`src/rtl/command_issue_queue_if.sv`:
```
// Handshake and status bundle between the host-side driver and the command issue queue.
// The master drives commands and flush; the slave is the queue itself.
interface command_issue_queue_if #(
  parameter int DEPTH = 8,
  parameter int CMD_W = 12
);
  localparam int CNT_W = $clog2(DEPTH) + 1;

  logic [CMD_W-1:0] in_cmd;
  logic             in_valid;
  logic             in_ready;
  logic             flush;
  logic [CMD_W-1:0] command;
  logic             syscall;
  logic [CNT_W-1:0] count;
  logic             full;
  logic             empty;
  logic [15:0]      issued_count;

  modport master (
    output in_cmd, in_valid, flush,
    input  in_ready, command, syscall, count, full, empty, issued_count
  );

  modport slave (
    input  in_cmd, in_valid, flush,
    output in_ready, command, syscall, count, full, empty, issued_count
  );
endinterface

```
`src/rtl/command_issue_queue.sv`:
```
// FIFO of controller commands that issues one command at a time with a syscall pulse,
// then holds off for GAP cycles so the controller is back in IDLE before the next pulse.
module command_issue_queue #(
  parameter int DEPTH = 8,
  parameter int CMD_W = 12,
  parameter int GAP   = 6
) (
  input logic                  clk,
  input logic                  rst_n,
  command_issue_queue_if.slave bus
);
  localparam int PTR_W  = $clog2(DEPTH);
  localparam int CNT_W  = PTR_W + 1;
  localparam int HOLD_W = $clog2(GAP + 1);

  typedef enum logic {IDLE, HOLD} state_t;

  state_t           state_q, state_d;
  logic [CMD_W-1:0] mem [DEPTH];
  logic [PTR_W-1:0] wr_ptr, rd_ptr;
  logic [CNT_W-1:0] count_q;
  logic [HOLD_W-1:0] hold_q, hold_d;
  logic [CMD_W-1:0] command_q, command_d;
  logic             syscall_q, syscall_d;
  logic [15:0]      issued_q, issued_d;
  logic             full, push, pop;

  // Flush wins over both push and pop; the pop only happens when IDLE decides to issue.
  assign full = (count_q == CNT_W'(DEPTH));
  assign push = bus.in_valid && !full && !bus.flush;
  assign pop  = (state_q == IDLE) && (count_q != '0) && !bus.flush;

  always_ff @(posedge clk) begin
    if (push) mem[wr_ptr] <= bus.in_cmd;
  end

  always_ff @(posedge clk or negedge rst_n) begin
    if (!rst_n) begin
      wr_ptr  <= '0;
      rd_ptr  <= '0;
      count_q <= '0;
    end else if (bus.flush) begin
      wr_ptr  <= '0;
      rd_ptr  <= '0;
      count_q <= '0;
    end else begin
      if (push) wr_ptr <= wr_ptr + PTR_W'(1);
      if (pop)  rd_ptr <= rd_ptr + PTR_W'(1);
      count_q <= count_q + CNT_W'(push) - CNT_W'(pop);
    end
  end

  always_ff @(posedge clk or negedge rst_n) begin
    if (!rst_n) begin
      state_q   <= IDLE;
      hold_q    <= '0;
      command_q <= '0;
      syscall_q <= 1'b0;
      issued_q  <= '0;
    end else begin
      state_q   <= state_d;
      hold_q    <= hold_d;
      command_q <= command_d;
      syscall_q <= syscall_d;
      issued_q  <= issued_d;
    end
  end

  // Hold-off counts down from GAP; leaving HOLD on the edge where it reads 1
  // spaces consecutive pulses GAP+1 cycles apart.
  always_comb begin
    state_d   = state_q;
    hold_d    = hold_q;
    command_d = command_q;
    syscall_d = 1'b0;
    issued_d  = issued_q;
    unique case (state_q)
      IDLE: begin
        if (pop) begin
          command_d = mem[rd_ptr];
          syscall_d = 1'b1;
          hold_d    = HOLD_W'(GAP);
          issued_d  = issued_q + 16'd1;
          state_d   = HOLD;
        end
      end
      HOLD: begin
        hold_d = hold_q - HOLD_W'(1);
        if (hold_q == HOLD_W'(1)) state_d = IDLE;
      end
      default: state_d = IDLE;
    endcase
  end

  assign bus.in_ready     = !full;
  assign bus.full         = full;
  assign bus.empty        = (count_q == '0);
  assign bus.count        = count_q;
  assign bus.command      = command_q;
  assign bus.syscall      = syscall_q;
  assign bus.issued_count = issued_q;
endmodule

```
`src/flat_wrapper.sv`:
```
// flat-port wrapper written by rule: the top's interface ports become plain ports
module command_issue_queue_flat 
#(
  parameter int DEPTH = 8,
  parameter int CMD_W = 12,
  parameter int GAP   = 6
)
  (clk, rst_n, bus_in_cmd, bus_in_valid, bus_flush, bus_in_ready, bus_command, bus_syscall, bus_count, bus_full, bus_empty, bus_issued_count);
  command_issue_queue_if #(.DEPTH(DEPTH), .CMD_W(CMD_W)) bus_i ();
  input logic clk;
  input logic rst_n;
  input wire logic [$bits(bus_i.in_cmd)-1:0] bus_in_cmd;
  input wire logic [$bits(bus_i.in_valid)-1:0] bus_in_valid;
  input wire logic [$bits(bus_i.flush)-1:0] bus_flush;
  output wire logic [$bits(bus_i.in_ready)-1:0] bus_in_ready;
  output wire logic [$bits(bus_i.command)-1:0] bus_command;
  output wire logic [$bits(bus_i.syscall)-1:0] bus_syscall;
  output wire logic [$bits(bus_i.count)-1:0] bus_count;
  output wire logic [$bits(bus_i.full)-1:0] bus_full;
  output wire logic [$bits(bus_i.empty)-1:0] bus_empty;
  output wire logic [$bits(bus_i.issued_count)-1:0] bus_issued_count;
  assign bus_i.in_cmd = bus_in_cmd;
  assign bus_i.in_valid = bus_in_valid;
  assign bus_i.flush = bus_flush;
  assign bus_in_ready = bus_i.in_ready;
  assign bus_command = bus_i.command;
  assign bus_syscall = bus_i.syscall;
  assign bus_count = bus_i.count;
  assign bus_full = bus_i.full;
  assign bus_empty = bus_i.empty;
  assign bus_issued_count = bus_i.issued_count;
  command_issue_queue #(.DEPTH(DEPTH), .CMD_W(CMD_W), .GAP(GAP)) u_core (.clk(clk), .rst_n(rst_n), .bus(bus_i));
endmodule
```
`config.mk`:
```
export PLATFORM = asap7
export DESIGN_NAME = command_issue_queue_flat
export DESIGN_NICKNAME = d
export VERILOG_FILES = /design/src/rtl/command_issue_queue_if.sv /design/src/rtl/command_issue_queue.sv /design/src/flat_wrapper.sv
export SDC_FILE = /design/constraint.sdc
export NUM_CORES = 1
export LEC_CHECK = 0
export BUFFER_PORTS_ARGS = -buffer_cell BUFx2_ASAP7_75t_R
export CORE_AREA = 1.2 1.2 17.2 17.4
export CORNER = BC
export CTS_BUF_LIST = BUFx4_ASAP7_75t_R BUFx8_ASAP7_75t_R
export DETAILED_ROUTE_END_ITERATION = 8
export DIE_AREA = 0 0 18.4 18.6
export PLACE_DENSITY_LB_ADDON = 0.15
export SKIP_LAST_GASP = 1
export SYNTH_ARGS = -nofsm -noshare
export SYNTH_HDL_FRONTEND = slang
export SYNTH_SLANG_ARGS = --single-unit
```
`constraint.sdc`:
```
# times in ps, capacitances in fF
create_clock -name clk -period 350 [get_ports clk]
set_clock_uncertainty 5 [all_clocks]
set_input_delay 52.5 -clock clk [delete_from_list [all_inputs] [get_ports clk]]
set_output_delay 52.5 -clock clk [all_outputs]
set_load 1 [all_outputs]
```
### Yosys cells after proc, flatten, opt, wreduce, memory -nomap -nowiden

Memory sizes are Yosys's and may differ from the RTL's. A register that Yosys moved wholly into a read port is not among the register bits.
Index checks and enable logic that the tools add are counted.
W data, S select, Z words.

* RAM bits: 96
* output and inout bits: 36
* memories kept: 1
* bits in registers: 31

* equality and inequality tests: 3
* reduce and logical (&&, ||, !) cells: 12
* bitwise operators: 1
* muxes and demuxes: 13
* add/sub/neg operators: 6

Memory list
* u_core.mem: words 8, bits a word 12, read ports 1, clocked after memory_dff 1, wr ports 1, line command_issue_queue.sv:19 `logic [CMD_W-1:0] mem [DEPTH];`

Operator list (count)
* $add A16 B1 Y16 const B: 1
* $mux W3: 5
* $add A3 B1 Y3 const B: 2
* $pmux W3 S2: 1
* $mux W1: 5
* $add A4 B1 Y4: 1
* $eq A4 B4 Y1 const B: 1
* $logic_and A1 B1 Y1: 4
* $logic_not A4 Y1: 1
* $mux W4: 1
* $reduce_bool A2 Y1: 2
* $reduce_bool A4 Y1: 1
* $sub A4 B1 Y4: 1
* $eq A3 B1 Y1 const B: 1
* $logic_not A1 Y1: 3
* $sub A3 B1 Y3 const B: 1
* $ne A2 B1 Y1 const B: 1
* $pmux W1 S2: 1
* $reduce_and A2 Y1: 1
* $not A1 Y1: 1

### Logic depth before layout (Yosys ltp)

* word-level depth: 7
* mapped depth: 10

### Worst setup path after synthesis

OpenSTA, ideal clock, no wires.

* path type: reg-to-reg
* from: register u_core.count_q[1], in the netlist u_core.bus.count[1]
* to: register u_core.count_q[2], in the netlist u_core.bus.count[2]
* arrival time: 237.4 ps
* setup slack: 93.0 ps
* stages on the path, launching flop included: 11
* period minus slack after synthesis: 257.0 ps
* cell sequence: DFFASRHQNx1 BUFx6f AND4x2 BUFx6f OR4x2 BUFx2 AOI211x1 FAx1 XNOR2x2 XNOR2x2 AND2x2

* longest elaborated chain between the ends: 7
* elaborated cells on any way between the ends: 10
* classes of those cells: 2 x add/sub; 1 x eq/ne; 1 x mux; 6 x reduce/logical

Ends and longest elaborated chain
* start: declaration: line command_issue_queue.sv:21 `logic [CNT_W-1:0] count_q;`
* start signal: assignment: line command_issue_queue.sv:49 `count_q <= count_q + CNT_W'(push) - CNT_W'(pop);`
* $eq A4 B4 Y1: line command_issue_queue.sv:29 `assign full = (count_q == CNT_W'(DEPTH));`
* $logic_not A1 Y1: line command_issue_queue.sv:30 `assign push = bus.in_valid && !full && !bus.flush;`
* $logic_and A1 B1 Y1 (2 in series): line command_issue_queue.sv:30
* $add A4 B1 Y4: line command_issue_queue.sv:49
* $sub A4 B1 Y4 *: line command_issue_queue.sv:49
* $mux W4 *: line command_issue_queue.sv:42 `end else if (bus.flush) begin`

Every way passes the cells marked *; elsewhere a longest branch is shown, timed or not.
A chain may end at the register's enable or synchronous reset.

### Worst setup path after layout

Ends and elaborated chain as after synthesis.

==> qor.csv <==
stage;metric;value;unit
clock_tree;clock_latency;60;ps
sta;fin_hold_ws;8.242;ps
synth;yosysTopAreaCellShare;27.96;%
synth;ys_warn_count;1;
routing;first_pass_iters;4;
sta;setup_viol_count_final;0;
synth;synth_most_common_cell;INVx1;
sta;rsz0062_at_grt;false;
clock_tree;root_buffer;BUFx4;
routing;routed-wl-m4;120;um
worst_setup_path;r2r-end;u_core.bus.count[2];
cells_and_area;drive_gt1_share;22.95;%
sta;period_needed;260.7;ps
synth;ys_seq_area_share;44.24;%
die;start_util;39.45;%
die;dieArea;342.2;um^2
min_path;hold_start;bus_flush;
clock_tree;holdBufCountCts;0;
routing;viasPerCell;6.762;
synth;yosysTopAreaCell;DFFHQNx1;
synth;synth_area_leaders;DFFHQNx1 28%, DFFASRHQNx1 16%, AO21x1 11%;
routing;vias;6573;
routing;m3_length;941;um
synth;syn_area_per_cell;0.1267;um^2
worst_setup_path;crit_type;flop to flop;
sta;hold_viol;0;
routing;drt-m2-wl;931;um
pwr;ir_drop;5.939;mV
cells_and_area;fin_area;109.9;um^2
cells_and_area;nets;858;
cells_and_area;syn_to_final_growth;9.742;%
cells_and_area;n_fill_cell;1296;
clock_tree;cts_buffers;17;
worst_setup_path;startpoint_type;flop;
status;status;completed;
worst_setup_path;required;392;ps
synth;synth.ff_latch_count;139;
placement;placed_cell_area;104.3;um^2
pwr;totalPowerFinal;2.085;mW
pwr;leakage;63.06;nW
worst_setup_path;crit_path_max_fanout;8;
die;pin_count;52;
clock_tree;path_clk_slew;15;ps
synth;ys_types;32;
placement;place_ws;89.91;ps
worst_setup_path;arrival;303;ps
die;fp.dieW;18.40;um
synth;synthFlopType;DFFHQNx1;
sta;drv_slew;0;
grt;grtUsageTotal;7.218;%
die;rows;59;
worst_setup_path;r2r.worst_path.cells;7;
clock_tree;cts_resized;0;
grt;grt_pass1_vias;6116;
worst_setup_path;cp-end-kind;flop;
min_path;holdPathStages;2;
die;core-area;253.8;um^2
clock_tree;cts.path.max_buffers;2;
sta;final.setup.tns;0;ps
worst_setup_path;reg2reg_from;u_core.bus.count[1];
placement;gp_congestion;0.5209;
pwr;p_per_area;18970;nW/um^2
grt;grt-ovfl-total;0;
routing;wire_per_inst;2.081;um
synth;synthesis.area;100.1;um^2
sta;finalCritPeriodShare;74.50;%
placement;io_buffers;51;
routing;drt_drc_violations_left;0;
sta;max_freq;3835;MHz
sta;worstMarginPinSlew;145.2;ps
synth;synth.top_cells.by_count;140 x INVx1, 126 x AO21x1, 103 x AND3x1, 96 x DFFHQNx1, 71 x NAND2x1;
clock_tree;htree_levels;4;
clock_tree;cts_setup_buffers;0;
routing;finalWirelength;2023;um
placement;hpwlAfterDp;1407;um
sta;worst_slack;89.26;ps
grt;grt_pass1_wl;3207;um
clock_tree;clock-sinks;139;
die;die_h;18.60;um
worst_setup_path;r2r_slack;89;ps
grt;grt_max_degree;47;
routing;postRouteAntennaNets;0;
sta;relSlewSlack;54.61;%
routing;drt_iter0_markers;209;
job;cap_viol_max_count;0;
min_path;min_path_type;primary input to flop;
clock_tree;cts_tree;done;
synth;netlist_instances;790;
synth;async_flop_share;30.94;%
cells_and_area;num_antenna_cells;0;
min_path;holdPathEnd;u_core.bus.count[1];
worst max-delay path by stage:
stage	start	to	slack (ps)	cells past startpoint
floorplan	u_core.bus.count[1]	u_core.bus.count[2]	93	10
global placement	bus_flush	u_core.mem[5][6]	94	5
detailed placement	u_core.bus.count[1]	u_core.bus.count[2]	90	7
CTS	u_core.bus.count[1]	u_core.bus.count[2]	89	7
global route	u_core.bus.count[1]	u_core.bus.count[2]	83	7
finish	u_core.bus.count[1]	u_core.bus.count[2]	89	7
per-stage QoR:
| stage | std cells | util [%] |
|---|---|---|
| CTS | 972 | 43.30 |
| detailed placement | 940 | 41.11 |
| global route | 972 | 43.30 |
| floorplan | 832 | - |
| global placement | 940 | 41.11 |
| finish | 972 | 43.30 |
logic make-up after synthesis:
kind of cell | synth area share, %
flip-flops | 44.24
adder cells (fa/ha/maj) | 0.2039
AO/OA/AOI/OAI | 20.98
buffers and inverters | 11.75
AND/OR/NAND/NOR | 19.78
XOR/XNOR | 3.000
other | 0.04369
layout by cell type (no fill, tap or decap), drive strengths merged, types with 7 or more instances in the layout:
cell type | synthesis | final
DFFASRHQN | 43 | 43
DFFHQN | 96 | 96
OR3 | 9 | 9
NOR2 | 7 | 7
AO21 | 126 | 126
OR4 | 7 | 7
INV | 140 | 150
AND3 | 103 | 103
NAND2 | 71 | 71
OA21 | 31 | 31
TIEHI | 1 | 43
AND2 | 8 | 8
OA31 | 12 | 12
BUF | 70 | 77
OA211 | 26 | 26
XNOR2 | 18 | 18
area by class of cell:
class                   count  area, um^2  share of cell area (%)
flip-flops and latches    139       44.29                   40.31
clock buffers              17       2.901                   2.641
tie cells                  43       1.881                   1.712
repair buffers             60       4.564                   4.153
clock inverters            15       2.654                   2.415
well taps                 118       3.441                   3.132
inverters                 140       6.124                   5.573
multi-input cells         440       44.02                   40.06
layer usage:
layer / GRT usage [%] / share of wire (%) / up-vias
M1: - / - / 2607
M2: 18.22 / 46 / 3632
M3: 13.87 / 47 / 308
M4: 1.711 / 5.9 / 26
M5: 1.489 / 1.5 / 0
M6: 0 / 0 / 0
M7: 0 / 0 / -
flip-flops by register name, indices dropped and copies added (netlist names):
name and count:
u_core.bus.syscall 1, u_core.rd_ptr 3, u_core.state_q 1, u_core.wr_ptr 3, u_core.hold_q 3, u_core.bus.count 4
u_core.bus.issued_count 16, u_core.mem 96, u_core.bus.command 12
worst max-delay path: stages (launching register included):
cell and delay (ps):
DFFASRHQNx1 65, AND4x2 45, OR4x2 25, AOI211x1 19
FAx1 23, XNOR2x2 31, XNOR2x2 20, AND2x2 14
where the power goes:
part	internal, mW	switching (mW)
Combinational	0.350	0.304
Clock	0.250	0.287
Sequential	0.785	0.110
No activity file was read; power rests on OpenSTA's default activity.
